[src/rtl/centroid_update_8cen_16bit_pkg.sv]
// Shared constants for the centroid update block.
// Defines the centroid/observation width, the centroid count, the field widths
// and the FSM state encoding. Other files in this block import it.
package centroid_update_8cen_16bit_pkg;

  localparam int unsigned CuWidth  = 16;  // centroid and observation width
  localparam int unsigned CuNcen   = 8;   // number of centroids
  localparam int unsigned CuIdxW   = 3;   // centroid index width
  localparam int unsigned CuShiftW = 4;   // learning-rate exponent width
  localparam int unsigned CuHitsW  = 8;   // hit counter width

  typedef enum logic [1:0] {
    StIdle  = 2'd0,
    StRead  = 2'd1,
    StWrite = 2'd2,
    StDone  = 2'd3
  } cu_state_e;

endpackage

[src/rtl/centroid_update_8cen_16bit_if.sv]
// Request/response bundle for the centroid update block.
//   in_valid/in_ready : request handshake
//   load, arg, obs, shift : request fields (overwrite flag, centroid index,
//                           observation, learning-rate exponent)
//   done  : one-cycle pulse after the centroid write completes
//   hits  : post-write hit count of the centroid last written
// The master modport drives requests; the slave modport is the update block.
interface centroid_update_8cen_16bit_if
  import centroid_update_8cen_16bit_pkg::*;
();

  logic                in_valid;
  logic                in_ready;
  logic                load;
  logic [CuIdxW-1:0]   arg;
  logic [CuWidth-1:0]  obs;
  logic [CuShiftW-1:0] shift;
  logic                done;
  logic [CuHitsW-1:0]  hits;

  modport master (
    output in_valid, load, arg, obs, shift,
    input  in_ready, done, hits
  );

  modport slave (
    input  in_valid, load, arg, obs, shift,
    output in_ready, done, hits
  );

endinterface

[src/rtl/centroid_step_16bit.sv]
// Combinational centroid step.
//   c     : current centroid value
//   obs   : observation
//   shift : learning-rate exponent
//   load  : 1 = overwrite with obs, 0 = learning step
//   new_c : next centroid value
// Learning step is c + floor((obs - c) / 2^shift). The result always lies
// between c and obs inclusive, so no saturation is needed and truncating the
// sum back to WIDTH bits is exact.
module centroid_step_16bit
  import centroid_update_8cen_16bit_pkg::*;
#(
  parameter int unsigned WIDTH = CuWidth
) (
  input  logic [WIDTH-1:0]    c,
  input  logic [WIDTH-1:0]    obs,
  input  logic [CuShiftW-1:0] shift,
  input  logic                load,
  output logic [WIDTH-1:0]    new_c
);

  logic signed [WIDTH:0] diff;
  logic signed [WIDTH:0] step;

  always_comb begin
    diff  = $signed({1'b0, obs}) - $signed({1'b0, c});
    // Arithmetic shift floors toward minus infinity for negative differences.
    step  = diff >>> shift;
    new_c = load ? obs : WIDTH'($unsigned({1'b0, c}) + $unsigned(step));
  end

endmodule

[src/rtl/centroid_update_8cen_16bit.sv]
// Centroid update engine for an 8-centroid online k-means style quantiser.
//   clk, rst   : clock, asynchronous active-high reset
//   bus        : request handshake, done pulse and hit count (slave side)
//   c_000..c_111 : registered centroids feeding the argmin comparator
// A request is accepted in IDLE, the selected centroid is read in READ,
// written in WRITE, and done pulses in DONE (3 clocks request-to-done).
module centroid_update_8cen_16bit
  import centroid_update_8cen_16bit_pkg::*;
#(
  parameter int unsigned WIDTH = CuWidth,
  parameter int unsigned NCEN  = CuNcen
) (
  input  logic                         clk,
  input  logic                         rst,
  centroid_update_8cen_16bit_if.slave  bus,
  output logic [WIDTH-1:0]             c_000,
  output logic [WIDTH-1:0]             c_001,
  output logic [WIDTH-1:0]             c_010,
  output logic [WIDTH-1:0]             c_011,
  output logic [WIDTH-1:0]             c_100,
  output logic [WIDTH-1:0]             c_101,
  output logic [WIDTH-1:0]             c_110,
  output logic [WIDTH-1:0]             c_111
);

  localparam logic [CuHitsW-1:0] HitsMax = '1;

  cu_state_e state_q, state_d;

  logic                load_q;
  logic [CuIdxW-1:0]   arg_q;
  logic [WIDTH-1:0]    obs_q;
  logic [CuShiftW-1:0] shift_q;
  logic [WIDTH-1:0]    csel_q;
  logic [WIDTH-1:0]    new_c;

  logic [WIDTH-1:0]   cen_q [NCEN];
  logic [CuHitsW-1:0] hit_q [NCEN];
  logic [CuHitsW-1:0] hits_q;
  logic [CuHitsW-1:0] hit_next;

  logic accept;

  // State register
  always_ff @(posedge clk or posedge rst) begin
    if (rst) begin
      state_q <= StIdle;
    end else begin
      state_q <= state_d;
    end
  end

  // Next-state logic
  always_comb begin
    state_d = state_q;
    unique case (state_q)
      StIdle:  if (accept) state_d = StRead;
      StRead:  state_d = StWrite;
      StWrite: state_d = StDone;
      StDone:  state_d = StIdle;
      default: state_d = StIdle;
    endcase
  end

  // FSM outputs
  always_comb begin
    bus.in_ready = (state_q == StIdle);
    bus.done     = (state_q == StDone);
  end

  assign accept   = bus.in_valid && (state_q == StIdle);
  assign bus.hits = hits_q;

  // Post-write counter value: loads clear it, learning writes saturate at max.
  always_comb begin
    if (load_q) begin
      hit_next = '0;
    end else if (hit_q[arg_q] == HitsMax) begin
      hit_next = HitsMax;
    end else begin
      hit_next = hit_q[arg_q] + 1'b1;
    end
  end

  // Request capture and centroid read
  always_ff @(posedge clk or posedge rst) begin
    if (rst) begin
      load_q  <= 1'b0;
      arg_q   <= '0;
      obs_q   <= '0;
      shift_q <= '0;
      csel_q  <= '0;
    end else begin
      if (accept) begin
        load_q  <= bus.load;
        arg_q   <= bus.arg;
        obs_q   <= bus.obs;
        shift_q <= bus.shift;
      end
      if (state_q == StRead) begin
        csel_q <= cen_q[arg_q];
      end
    end
  end

  // Centroid and hit-counter storage
  always_ff @(posedge clk or posedge rst) begin
    if (rst) begin
      for (int k = 0; k < int'(NCEN); k++) begin
        cen_q[k] <= WIDTH'(k * 32'h2000);
        hit_q[k] <= '0;
      end
      hits_q <= '0;
    end else if (state_q == StWrite) begin
      cen_q[arg_q] <= new_c;
      hit_q[arg_q] <= hit_next;
      hits_q       <= hit_next;
    end
  end

  centroid_step_16bit #(
    .WIDTH (WIDTH)
  ) u_step (
    .c     (csel_q),
    .obs   (obs_q),
    .shift (shift_q),
    .load  (load_q),
    .new_c (new_c)
  );

  assign c_000 = cen_q[0];
  assign c_001 = cen_q[1];
  assign c_010 = cen_q[2];
  assign c_011 = cen_q[3];
  assign c_100 = cen_q[4];
  assign c_101 = cen_q[5];
  assign c_110 = cen_q[6];
  assign c_111 = cen_q[7];

endmodule

[src/flat_wrapper.sv]
// flat-port wrapper written by rule: the top's interface ports become plain ports
module centroid_update_8cen_16bit_flat import centroid_update_8cen_16bit_pkg::*;
#(
  parameter int unsigned WIDTH = CuWidth,
  parameter int unsigned NCEN  = CuNcen
)
  (clk, rst, c_000, c_001, c_010, c_011, c_100, c_101, c_110, c_111, bus_in_valid, bus_load, bus_arg, bus_obs, bus_shift, bus_in_ready, bus_done, bus_hits);
  centroid_update_8cen_16bit_if bus_i ();
  input  logic clk;
  input  logic rst;
  output logic [WIDTH-1:0] c_000;
  output logic [WIDTH-1:0] c_001;
  output logic [WIDTH-1:0] c_010;
  output logic [WIDTH-1:0] c_011;
  output logic [WIDTH-1:0] c_100;
  output logic [WIDTH-1:0] c_101;
  output logic [WIDTH-1:0] c_110;
  output logic [WIDTH-1:0] c_111;
  input wire logic [$bits(bus_i.in_valid)-1:0] bus_in_valid;
  input wire logic [$bits(bus_i.load)-1:0] bus_load;
  input wire logic [$bits(bus_i.arg)-1:0] bus_arg;
  input wire logic [$bits(bus_i.obs)-1:0] bus_obs;
  input wire logic [$bits(bus_i.shift)-1:0] bus_shift;
  output wire logic [$bits(bus_i.in_ready)-1:0] bus_in_ready;
  output wire logic [$bits(bus_i.done)-1:0] bus_done;
  output wire logic [$bits(bus_i.hits)-1:0] bus_hits;
  assign bus_i.in_valid = bus_in_valid;
  assign bus_i.load = bus_load;
  assign bus_i.arg = bus_arg;
  assign bus_i.obs = bus_obs;
  assign bus_i.shift = bus_shift;
  assign bus_in_ready = bus_i.in_ready;
  assign bus_done = bus_i.done;
  assign bus_hits = bus_i.hits;
  centroid_update_8cen_16bit #(.WIDTH(WIDTH), .NCEN(NCEN)) u_core (.clk(clk), .rst(rst), .bus(bus_i), .c_000(c_000), .c_001(c_001), .c_010(c_010), .c_011(c_011), .c_100(c_100), .c_101(c_101), .c_110(c_110), .c_111(c_111));
endmodule
[config.mk]
export PLATFORM = asap7
export DESIGN_NAME = centroid_update_8cen_16bit_flat
export DESIGN_NICKNAME = d
export VERILOG_FILES = /design/src/rtl/centroid_update_8cen_16bit_pkg.sv /design/src/rtl/centroid_update_8cen_16bit_if.sv /design/src/rtl/centroid_step_16bit.sv /design/src/rtl/centroid_update_8cen_16bit.sv /design/src/flat_wrapper.sv
export SDC_FILE = /design/constraint.sdc
export NUM_CORES = 1
export LEC_CHECK = 0
export BUFFER_PORTS_ARGS = -buffer_cell BUFx2_ASAP7_75t_R
export CORE_MARGIN = 2
export CORE_UTILIZATION = 40
export CORNER = TC
export CTS_BUF_LIST = BUFx16f_ASAP7_75t_R
export DETAILED_ROUTE_END_ITERATION = 6
export REMOVE_ABC_BUFFERS = 1
export SYNTH_ARGS = -nofsm -noshare
export SYNTH_HDL_FRONTEND = slang
export SYNTH_HIERARCHICAL = 1
export SYNTH_MINIMUM_KEEP_SIZE = 0
export SYNTH_SLANG_ARGS = --single-unit
[constraint.sdc]
# times in ps, capacitances in fF
create_clock -name clk -period 1530 [get_ports clk]
set_input_delay 153 -clock clk [delete_from_list [all_inputs] [get_ports clk]]
set_output_delay 153 -clock clk [all_outputs]
set_load 3 [all_outputs]
# == Word-level counts from Yosys, hierarchy flattened ==
# Cells that the tools add are included.
# totals
reg_bits,242
latch_bits,0
ram_bits,0
mem_bits_ro,0
inputBits,27
out_inout_bits,138
word_cells,55
memories,0
# op_classes
addsub,3
mul,0
n_div,0
magnitude_cmp,2
n_eq_ne,5
n_shift,1
n_mux,17
bitwise_logic,1
n_reduce_logical,3
# ops
operator,n
128-bit bitwise mux,1
64-bit bitwise mux,1
16-bit 2-to-1 mux,4
16-bit binary-select mux with 3-bit select,1
16-bit demux with 3-bit select,1
8-bit 2-to-1 mux,5
8-bit binary-select mux with 3-bit select,1
8-bit demux with 3-bit select,1
17-bit by 4-bit >>> shifter with 16-bit output,1
16-bit by 16-bit subtractor with 17-bit output,1
16-bit adder,1
8-bit by 1-bit adder with 8-bit output (second input constant),1
8-bit equality test (second input constant),1
2-bit one-hot mux with 4 select lines,1
2-bit equality test (second input constant),2
4-bit >= comparator (second input constant),1
4-bit by 1-bit less-than comparator with 1-bit output (second input constant),1
3-bit NOT with 4-bit output,1
2-bit by 1-bit equality test with 1-bit output (second input constant),1
1-bit logical AND,2
2-bit logical NOT,1
2-bit 2-to-1 mux,1
2-bit by 1-bit != test with 1-bit output (second input constant),1

# == Longest topological paths before layout ==
# Gate-level depths: netlist of run 1.
# depth
word_depth,8
depth_mapped,25
mapped_depth_nobuf,24

# == By module ==
# The synthesis of run 1 kept the hierarchy.
# by_module_without_submodules
module,n_inst,cells_per_inst,area_each_um2
centroid_update_8cen_16bit,1,1361,190.473
centroid_step_16bit,1,568,63.700

# == Worst setup path after synthesis of run 1 ==
# OpenSTA, ideal clock, no wires.
# synth_path
path_kind,register -> register
from,register u_core.obs_q[0]
to,"register u_core.cen_q, in the netlist u_core/c_010[12]"
arrival_ps,733.2
t_required_ps,1511.1
slack_ps,777.9
path_stages_with_launch,26
path_cell_list,DFFASRHQNx1 -> INVx1 -> INVx1 -> AND2x2 -> FAx1 -> INVx1 -> MAJx2 -> AO211x2 -> AO21x1 -> NAND3x1 -> AO21x1 -> OA211x2 -> BUFx2 -> AO31x2 -> AND3x1 -> INVx1 -> FAx1 -> AO31x2 -> AO31x2 -> AND3x1 -> AO211x2 -> AO21x1 -> XOR2x2 -> AO21x1 -> OR2x2 -> OA21x2
# synth_between
elab_chain_len,5
# synth_lines
item,line,text
start: declaration,centroid_update_8cen_16bit.sv:32,logic [WIDTH-1:0] obs_q;
start signal: assignment,centroid_update_8cen_16bit.sv:97,obs_q <= bus.obs;
16-bit by 16-bit subtractor with 17-bit output,centroid_step_16bit.sv:26,"diff = $signed({1'b0, obs}) - $signed({1'b0, c});"
17-bit by 4-bit >>> shifter with 16-bit output,centroid_step_16bit.sv:28,step = diff >>> shift;
16-bit adder,centroid_step_16bit.sv:29,"new_c = load ? obs : WIDTH'($unsigned({1'b0, c}) + $unsigned(step));"
16-bit 2-to-1 mux,centroid_step_16bit.sv:29,
named net u_core.new_c[12],centroid_update_8cen_16bit.sv:35,logic [WIDTH-1:0] new_c;
128-bit bitwise mux,centroid_update_8cen_16bit.sv:115,cen_q[arg_q] <= new_c;
end signal: indexed assignment,centroid_update_8cen_16bit.sv:110,cen_q[k] <= WIDTH'(k * 32'h2000);
end signal: indexed assignment,centroid_update_8cen_16bit.sv:115,
end: declaration,centroid_update_8cen_16bit.sv:37,logic [WIDTH-1:0] cen_q [NCEN];
# The timed path passes the listed nets, and every way through them passes these cells.
# A chain may end at the register's enable or synchronous reset.

# == Worst setup path after layout of run 1 ==
# layout_path
from,register u_core.obs_q[0]
to,"register u_core.cen_q, in the netlist u_core/c_100[12]"
# Same word-level chain as after synthesis.

==> metrics.csv, run 1 <==
stage;metric;value;unit
worst_setup_path;r2r_start;u_core/obs_q[0]$_DFFE_PP0P_;
cts;clock_sinks;242;
detailed_routing;route.detailed.drc;0;
worst_setup_path;cp-start-kind;flop;
worst_setup_path;cp_max_fo;8;
timing;period_minus_slack;828.3;ps
yosys;ys_seq_area_frac;0.3609;
cts;cts.repair.resized;0;
status;outcome;finished, final reports clean;
placement;dp_hpwl;5.395;mm
worst_setup_path;worstPathRequired;1581;ps
yosys;ys_warn_count;34;
cells_and_area;final_common_cell;INVx1;
timing;grt_setup_unrepaired;false;
placement;portBuffers;164;
worst_setup_path;crit_path_end_kind;flop;
cells_and_area;postLayoutCoreUtil;0.4505;
yosys;avgSynthCellArea;0.1318;um2
worst_setup_path;critPathLaunch;u_core/obs_q[0]$_DFFE_PP0P_;
cells_and_area;area_growth;10.56;%
timing;finClkSkew;7.607;ps
timing;fin_crit_sh;0.5414;
timing;max_slew_margin;0.1809;
timing;slew_viol_final;0;
die;std_cell_rows;92;
cts;clockRootBuffer;BUFx16f;
timing;timing.fmax;1.207;GHz
timing;hold_viol_final;0;
die;die_h;29.21;um
timing;finalWorstSetupSlack;701.7;ps
yosys;async_flop_share;1.000;
worst_setup_path;rrSetupSlack;702;ps
yosys;ys_seq_elements;242;
cts;clk_latency;73;ps
die;core_region_area;623.7;um2
detailed_routing;dr.pass1.iters;4;
worst_hold_path;hp-start;u_core/hit_q[10]$_DFFE_PP0P_;
detailed_routing;wl;7.645;mm
global_route;grt_max_degree;109;
placement;place_congestion;0.6148;
placement;place_ws;716.8;ps
yosys;netlist_area;254.2;um2
die;ios;165;
timing;finalSetupViolCount;0;
cts;ctsHoldBuffers;0;
cells_and_area;final_nets;2272;
cts;cts_max_level;1;
job;maxCapViolCount;0;
die;start_util;0.4075;
global_route;grt_pass1_wl;11.01;mm
worst_hold_path;hold_path_class;flop to flop;
cts;cts_tree;done;
worst_setup_path;path_class;flop to flop;
worst_setup_path;worst_ep_arrival_time;879;ps
cts;postCtsSetupRepairBufs;0;
cts;clk_pin_slew;16;ps
detailed_routing;routedWlPerCell;3.078;um
cells_and_area;mostFrequentLayoutCells;252 x INVx1, 242 x DFFASRHQNx1, 242 x TIEHIx1, 197 x OA21x2, 164 x BUFx2;
global_route;grt.overflow.total;0;
global_route;grt_pass1_vias;17320;
cts;tritoncts.num_buffers;16;
timing;setup-tns-final;0;ps
yosys;synth-main-ff-cell;DFFASRHQNx1;
global_route;grt_usage;0.1028;
yosys;synthCells;1929;
detailed_routing;ant_nets;0;
die;dieWidth;29.21;um
cells_and_area;n_antenna_cell;0;
cells_and_area;drive_gt1_frac;0.3924;
cells_and_area;regMostFlops;u_core/hit_q;
detailed_routing;num_vias;20450;
yosys;synth_cell_types;59;
detailed_routing;viasPerCell;8.233;
die;dieArea;853.0;um2
cts;clockBufferDepth;3;
cells_and_area;largest_register_ffs;64;
timing;tightestPinTransition;262.1;ps
detailed_routing;drtIter0Drc;546;
[worst max-delay path, stage by stage, from the launching register on]
cell and delay (ps):
DFFASRHQNx1 56, INVx1 28, INVx1 25, AND2x2 29
FAx1 33, INVx1 24, MAJx2 35, AOI211x1 32
AOI211x1 37, XNOR2x2 39, AOI221x1 33, AO31x2 30
AO31x2 31, AND3x1 37, INVx1 17, FAx1 41
AO31x2 34, AO31x2 25, AND3x1 39, AO211x2 41
AO21x1 22, XOR2x2 23, AO21x1 39, OR2x2 32
OA21x2 22
[per-stage QoR]
step / hold WS [ps] / std cells / area (um2)
after detailed placement: 56.21 / 2456 / 274.5
after CTS: 55.66 / 2484 / 281.0
after global placement: 55.22 / 2456 / 274.5
after global routing: 56.08 / 2484 / 281.0
final: 55.46 / 2484 / 281.0
after floorplan: 54.11 / 2047 / 254.4
[cell usage after synthesis (all sizes together) (18+ instances only)]
master,instances,share of area
AND2,130,0.045
AND3,84,0.029
AO21,157,0.054
AO22,23,0.013
AO31,18,0.017
AO32,30,0.014
BUF,123,0.040
DFFASRHQN,242,0.36
INV,256,0.044
MAJ,18,0.0094
NAND2,102,0.036
NOR2,33,0.012
OA21,197,0.079
OA211,70,0.032
OAI21,19,0.0087
OAI22,36,0.021
OR2,127,0.044
OR3,70,0.024
OR4,20,0.0080
XNOR2,38,0.024
[per-layer routing]
metal / share of wire / track usage / up-vias / wire [um]
M4: 0.12 / 0.02804 / 187 / 885
M5: 0.029 / 0.01860 / 2 / 219
M6: 0 / 0 / 0 / 0
M2: 0.37 / 0.2447 / 11580 / 2840
M7: 0 / 0 / - / 0
M3: 0.48 / 0.2085 / 1664 / 3699
M1: - / - / 7019 / -
[kinds of logic after synthesis]
kind of cell,share of synthesized area
simple gates,0.2219
compound gates,0.2903
other cells,0.0001721
buf+inv,0.08478
xor+xnor,0.03103
fa+ha+maj,0.01096
flops,0.3609
[final cells by class]
class                      instances  area [um2]
multi-input combinational       1307       140.8
clock buffer                      17       5.453
tie                              242       10.59
timing repair buffer             178       13.30
tap                              231       6.736
clock inverter                    11       1.050
sequential                       242       91.74
fill                            3252       342.7
inverter                         256       11.31
[path summary, 6_finish.rpt]
check / endpoint / cells after the start
max in group asynchronous: u_core/obs_q[2]$_DFFE_PP0P_ / 4
hold reg to reg: u_core/hit_q[10]$_DFFE_PP0P_ / 1
hold / removal: u_core/hit_q[10]$_DFFE_PP0P_ / 1
setup / recovery: u_core/c_100[12]$_DFFE_PP0P_ / 24
min in group asynchronous: u_core/c_100[13]$_DFFE_PP0P_ / 2
setup reg to reg: u_core/c_100[12]$_DFFE_PP0P_ / 24
Power of run 1 is left out: the tool's default activity adds up to more than one toggle a clock period on the data nets, which glitch-free logic cannot reach.
==> run 2: changes to the inputs <==
--- a/config.mk
+++ b/config.mk
@@ -5,6 +5,7 @@
 export SDC_FILE = /design/constraint.sdc
 export NUM_CORES = 1
 export LEC_CHECK = 0
+export ABC_AREA = 1
 export BUFFER_PORTS_ARGS = -buffer_cell BUFx2_ASAP7_75t_R
 export CORE_MARGIN = 2
 export CORE_UTILIZATION = 40
==> constraint.sdc (replaced) <==
# times in ps, capacitances in fF
create_clock -name clk -period 772 [get_ports clk]
set_input_delay 77.2 -clock clk [delete_from_list [all_inputs] [get_ports clk]]
set_output_delay 77.2 -clock clk [all_outputs]
set_load 3 [all_outputs]
==> metrics.csv, run 2 <==
stage;metric;value;unit;change
detailed_routing;dr.pass1.iters;4;;unchanged
global_route;grt_use_m4;0.02343;;-0.004617
die;dieArea;886.4;um2;+3.9%
global_route;grt_use_m2;0.2106;;-0.03417
timing;fin_crit_sh;0.9074;;+0.3661
die;dieWidth;29.77;um;+1.9%
worst_setup_path;worst_ep_arrival_time;753;ps;-126 ps
cells_and_area;mostFrequentLayoutCells;324 x NOR2x1, 301 x INVx1, 242 x DFFASRHQNx1, 242 x TIEHIx1, 223 x AO21x1;;
cts;tritoncts.num_buffers;17;;+1
yosys;synth-main-ff-cell;DFFASRHQNx1;;
die;start_util;0.4073;;about the same
cells_and_area;n_antenna_cell;0;;unchanged
cts;clk_latency;75;ps;+2 ps
timing;grt_setup_unrepaired;false;;
timing;finalWorstSetupSlack;71.47;ps;-630.3 ps
global_route;grt_pass1_wl;10.57;mm;-4.0%
die;std_cell_rows;94;;+2.2%
global_route;grt_max_degree;148;;+36%
timing;slew_viol_final;58;;+58
cells_and_area;area_growth;10.88;%;
die;die_h;29.77;um;+1.9%
placement;dp_hpwl;5.377;mm;-0.34%
yosys;avgSynthCellArea;0.1267;um2;-3.8%
worst_setup_path;cp-start-kind;flop;;
cts;ctsHoldBuffers;0;;unchanged
global_route;gr-usage-m3;0.2042;;-0.004304
detailed_routing;num_vias;19740;;-3.5%
cts;cts_max_level;1;;unchanged
worst_setup_path;rrSetupSlack;71;ps;-630 ps
cts;cts.repair.resized;0;;unchanged
worst_setup_path;crit_path_end_kind;flop;;
global_route;grt_usage;0.09432;;-0.008498
global_route;grt-busiest-layer;M2;;
cells_and_area;final_common_cell;NOR2x1;;
worst_setup_path;worstPathRequired;824;ps;-756 ps
cts;cts_tree;done;;
yosys;netlist_area;265.7;um2;+4.5%
timing;tightestPinTransition;401.7;ps;+139.6 ps
yosys;ys_warn_count;34;;unchanged
job;maxCapViolCount;0;;unchanged
status;violations;slew limit;;
yosys;yosysMostFrequentCell;NOR2x1;;
global_route;grt_pass1_vias;17410;;+0.57%
yosys;synth_common_cells;324 x NOR2x1, 302 x INVx1, 242 x DFFASRHQNx1, 223 x AO21x1, 217 x AOI21x1;;
cts;postCtsSetupRepairBufs;0;;unchanged
yosys;async_flop_share;1.000;;unchanged
timing;timing.fmax;1.428;GHz;+18%
status;outcome;complete, but fails checks;;
yosys;synth_cell_types;38;;-36%
timing;max_slew_margin;-0.2553;;-0.4361
detailed_routing;wl;7.187;mm;-6.0%
cells_and_area;regMostFlops;u_core/hit_q;;
cells_and_area;final_nets;2467;;+8.6%
detailed_routing;wl_m2;2.562;mm;-9.8%
worst_setup_path;r2r_cells;24;;unchanged
die;ios;165;;unchanged
global_route;grt.overflow.total;0;;unchanged
timing;finalSetupViolCount;0;;unchanged
detailed_routing;routedWlPerCell;2.678;um;-13%
yosys;ys_seq_elements;242;;unchanged
detailed_routing;ant_nets;0;;unchanged
detailed_routing;dr_wl_m3;3.683;mm;-0.43%
detailed_routing;viasPerCell;7.353;;-11%
timing;hold_viol_final;0;;unchanged
yosys;yosysTopAreaCell;DFFASRHQNx1;;
cells_and_area;drive_gt1_frac;0.1806;;-0.2118
yosys;synthCells;2097;;+8.7%
worst_setup_path;path_class;flop to flop;;
cells_and_area;fill_cells;3496;;+7.5%
worst_hold_path;hold_path_class;input pin to flop;;
yosys;synth_top_cell_area_share;0.3453;;-0.01567
cts;clock_sinks;242;;unchanged
placement;place_ws;76.56;ps;-640.2 ps
timing;period_minus_slack;700.5;ps;-127.7 ps
worst_hold_path;whs_path_depth;2;;+1
detailed_routing;drtIter0Drc;340;;-38%
cts;clk_pin_slew;17;ps;about the same
die;core_region_area;652.4;um2;+4.6%
placement;place_congestion;0.6046;;-1.7%
worst_setup_path;cp_max_fo;8;;unchanged
cts;clockRootBuffer;BUFx16f;;
detailed_routing;m4_length;708;um;-20%
cells_and_area;largest_register_ffs;64;;unchanged
yosys;ys_seq_area_frac;0.3453;;-0.01567
placement;portBuffers;164;;unchanged
detailed_routing;route.detailed.drc;0;;unchanged
cts;clockBufferDepth;3;;unchanged
yosys;ys_top_cells_by_area;DFFASRHQNx1 35%, NOR2x1 11%, AOI21x1 9.5%;;
timing;finClkSkew;9.378;ps;+1.771 ps
-- run 2: cell types whose count changed after synthesis, sizes merged, moves of 47 or more --
cell and change:
OA211 -54, NAND2 +60, OR2 -125, OA21 -193, AO21 +66, AOI21 +204
OAI21 +149, AND3 -74, NOR2 +305, AND2 -47, INV +65
-- run 2: final timing paths --
| check | start | end |
|---|---|---|
| setup / recovery | u_core/obs_q[1]$_DFFE_PP0P_ | u_core/c_011[10]$_DFFE_PP0P_ |
| min in group asynchronous | rst | u_core/c_000[15]$_DFFE_PP0P_ |
| hold / removal | bus_arg[2] | u_core/arg_q[2]$_DFFE_PP0P_ |
| hold reg to reg | u_core/hit_q[28]$_DFFE_PP0P_ | u_core/hit_q[28]$_DFFE_PP0P_ |
| setup reg to reg | u_core/obs_q[1]$_DFFE_PP0P_ | u_core/c_011[10]$_DFFE_PP0P_ |
| max in group asynchronous | rst | u_core/shift_q[3]$_DFFE_PP0P_ |
-- run 2: stage by stage --
stage / TNS (ps) / hold WS [ps] / cells / util / cell area, um2
after floorplan: -2912 / 67.73 / 2223 / - / 266.0
after global placement: 0 / 69.17 / 2655 / 0.4416 / 288.1
after detailed placement: 0 / 69.89 / 2655 / 0.4416 / 288.1
after CTS: 0 / 15.38 / 2684 / 0.4516 / 294.6
after global routing: 0 / 18.46 / 2684 / 0.4516 / 294.6
final: 0 / 20.99 / 2684 / 0.4516 / 294.6
-- run 2: layer usage --
metal | vias up | share of wire
M1 | 7146 | -
M2 | 11230 | 0.36
M3 | 1184 | 0.51
M4 | 180 | 0.099
M5 | 0 | 0.032
M6 | 0 | 0
M7 | - | 0
-- run 2: cell families (layout without fill, tap and decap cells) --
logic type,after synthesis,after routing,share of synthesized area
simple gates,676,676,0.2477
xor+xnor,51,51,0.03089
compound gates,688,688,0.2815
buf+inv,436,546,0.09246
flops,242,242,0.3453
other cells,1,242,0.0001646
fa+ha+maj,3,3,0.002030
-- run 2: final cells by class --
type                       count  area, um2  share of cell area
inverter                     321      14.39             0.04885
tie                          242      10.59             0.03593
sequential                   242      91.74              0.3114
clock inverter                12      1.094            0.003712
multi-input combinational   1418      149.4              0.5070
tap                          236      6.882             0.02336
clock buffer                  17      5.453             0.01851
timing repair buffer         196      15.10             0.05127
-- run 2: critical path, cell delays in order (launching register included) --
cell and delay [ps]:
DFFASRHQNx1 64, INVx1 33, INVx1 29, FAx1 40, INVx1 36, NOR2x1 19
OAI21x1 19, OAI21x1 26, XOR2x2 37, NAND2x2 20, INVx1 16, OAI21x1 21
AOI21x1 26, OAI21x1 26, AOI21x1 18, INVx1 17, FAx1 28, NAND3x1 30
OAI21x1 25, AOI21x1 32, NOR2x1 24, NOR2x1 15, AOI21x1 11, AOI21x1 38
AO21x1 26
Power of run 2 is left out for the same reason.
==> run 3: changes to the inputs <==
--- a/config.mk
+++ b/config.mk
@@ -10,8 +10,9 @@
 export CORE_MARGIN = 2
 export CORE_UTILIZATION = 40
 export CORNER = TC
-export CTS_BUF_LIST = BUFx16f_ASAP7_75t_R
+export CTS_CLUSTER_SIZE = 16
 export DETAILED_ROUTE_END_ITERATION = 6
+export GPL_ROUTABILITY_DRIVEN = 0
 export REMOVE_ABC_BUFFERS = 1
 export SYNTH_ARGS = -nofsm -noshare
 export SYNTH_HDL_FRONTEND = slang
==> metrics.csv, run 3 (synthesized netlist as in run 2, its figures left out) <==
stage;metric;value;unit;change
detailed_routing;routedWlPerCell;2.681;um;+0.13%
cells_and_area;final_common_cell;NOR2x1;;
cells_and_area;n_antenna_cell;0;;unchanged
detailed_routing;dr.pass1.iters;4;;unchanged
worst_setup_path;critPathTopFamily;compound AO/OA/AOI/OAI gates;;
die;core_region_area;652.4;um2;unchanged
detailed_routing;drtIter0Drc;392;;+15%
worst_setup_path;critical_path.cell_chain;INVx1 -> INVx1 -> FAx1 -> INVx1 -> NOR2x1 -> OAI21x1 -> OAI21x1 -> XOR2x2 -> NAND2x2 -> INVx1 -> OAI21x1 -> AOI21x1 -> OAI21x1 -> AOI21x1 -> INVx1 -> FAx1 -> NAND3x1 -> OAI21x1 -> AOI21x1 -> NOR2x1 -> NOR2x1 -> AOI21x1 -> AOI21x1 -> AO21x1;;
status;violations;slew limit;;
worst_setup_path;cp-start-kind;flop;;
detailed_routing;ant_nets;0;;unchanged
worst_setup_path;cp_max_fo;8;;unchanged
cells_and_area;area_growth;10.70;%;
detailed_routing;viasPerCell;7.314;;-0.54%
timing;setup-tns-final;0;ps;unchanged
cts;cts.repair.resized;0;;unchanged
cts;clockRootBuffer;BUFx8;;
worst_setup_path;crit_buf_inv;5;;unchanged
placement;dp_hpwl;5.377;mm;unchanged
die;ios;165;;unchanged
worst_hold_path;hold_path_class;input pin to asynchronous set/reset pin;;
cells_and_area;mostFrequentLayoutCells;324 x NOR2x1, 301 x INVx1, 242 x DFFASRHQNx1, 242 x TIEHIx1, 223 x AO21x1;;
timing;finalSetupViolCount;0;;unchanged
timing;max_slew_margin;-0.2624;;-0.007167
cells_and_area;largest_register_ffs;64;;unchanged
global_route;grt.overflow.total;0;;unchanged
timing;timing.fmax;1.423;GHz;-0.31%
timing;finClkSkew;10.05;ps;+0.6726 ps
cells_and_area;final_nets;2469;;+0.081%
global_route;grt_pass1_wl;10.58;mm;about the same
cts;tritoncts.num_buffers;19;;+2
cts;cts_max_level;1;;unchanged
cts;ctsHoldBuffers;0;;unchanged
global_route;grt_usage;0.09435;;about the same
cells_and_area;postLayoutCoreUtil;0.4509;;-0.0007150
die;die_h;29.77;um;unchanged
timing;slew_viol_final;59;;+1.7%
cts;clockBufferDepth;3;;unchanged
cts;postCtsSetupRepairBufs;0;;unchanged
job;maxCapViolCount;0;;unchanged
timing;hold_slack;8.184;ps;-12.81 ps
cts;clock_sinks;242;;unchanged
placement;dpl.cell_count;2655;;unchanged
cells_and_area;drive_gt1_frac;0.1779;;-0.002687
detailed_routing;num_vias;19570;;-0.84%
worst_setup_path;path_class;flop to flop;;
timing;hold_viol_final;0;;unchanged
worst_setup_path;crit_path_end_kind;flop;;
timing;grt_setup_unrepaired;false;;
cts;cts_tree;done;;
die;dieArea;886.4;um2;unchanged
worst_setup_path;worstPathRequired;835;ps;+11 ps
cts;clk_pin_slew;14;ps;-3 ps
detailed_routing;wl;7.175;mm;-0.17%
die;dieWidth;29.77;um;unchanged
detailed_routing;route.detailed.drc;0;;unchanged
status;outcome;complete, but fails checks;;
timing;period_minus_slack;702.7;ps;+2.197 ps
worst_setup_path;worst_ep_arrival_time;766;ps;+13 ps
worst_setup_path;cpPeakStageDelay;63;ps;about the same
worst_setup_path;slowest_stage;DFFASRHQNx1;;
die;std_cell_rows;94;;unchanged
die;start_util;0.4073;;unchanged
cells_and_area;final_cells;2676;;-0.30%
cells_and_area;regMostFlops;u_core/hit_q;;
timing;fin_crit_sh;0.9103;;+0.002845
placement;portBuffers;164;;unchanged
cts;clk_latency;89;ps;+14 ps
global_route;grt_max_degree;148;;unchanged
timing;tightestPinTransition;404.0;ps;+2.293 ps
global_route;grt_pass1_vias;17440;;+0.14%
-- run 3: metal layers --
metal	up-vias	routed length, um	track usage
M7	-	0	0
M6	0	0	0
M5	0	226	0.01866
M4	179	694	0.02196
M3	1161	3670	0.2041
M2	11090	2583	0.2115
M1	7140	-	-
-- run 3: final cells by class --
cell class	instances	area, um2
Tap cell	236	6.882
Inverter	321	14.39
Tie cell	242	10.59
Timing Repair Buffer	196	15.10
Fill cell	3491	358.2
Clock buffer	19	5.657
Multi-Input combinational cell	1418	149.4
Sequential cell	242	91.74
Clock inverter	2	0.4228
-- run 3: worst paths after layout --
path / from / slack [ps] / depth (start not counted) / endpoint
worst max register to register: u_core/obs_q[1]$_DFFE_PP0P_ / 69 / 24 / u_core/c_011[10]$_DFFE_PP0P_
max in group asynchronous: rst / 542 / 3 / u_core/shift_q[3]$_DFFE_PP0P_
min in group clk: bus_arg[0] / 10 / 2 / u_core/arg_q[0]$_DFFE_PP0P_
worst min-delay path: rst / 8 / 2 / u_core/c_000[15]$_DFFE_PP0P_
worst min register to register: u_core/hit_q[27]$_DFFE_PP0P_ / 70 / 2 / u_core/hit_q[27]$_DFFE_PP0P_
worst max-delay path: u_core/obs_q[1]$_DFFE_PP0P_ / 69 / 24 / u_core/c_011[10]$_DFFE_PP0P_
-- run 3: stage by stage --
step           instance area, um2  setup slack, ps
2_1_floorplan               266.0           -242.6
3_3_place_gp                288.1            83.47
3_5_place_dp                288.1            76.56
4_1_cts                     294.1            74.39
5_1_grt                     294.1            36.06
6_report                    294.1            69.28
Power of run 3 is left out for the same reason.
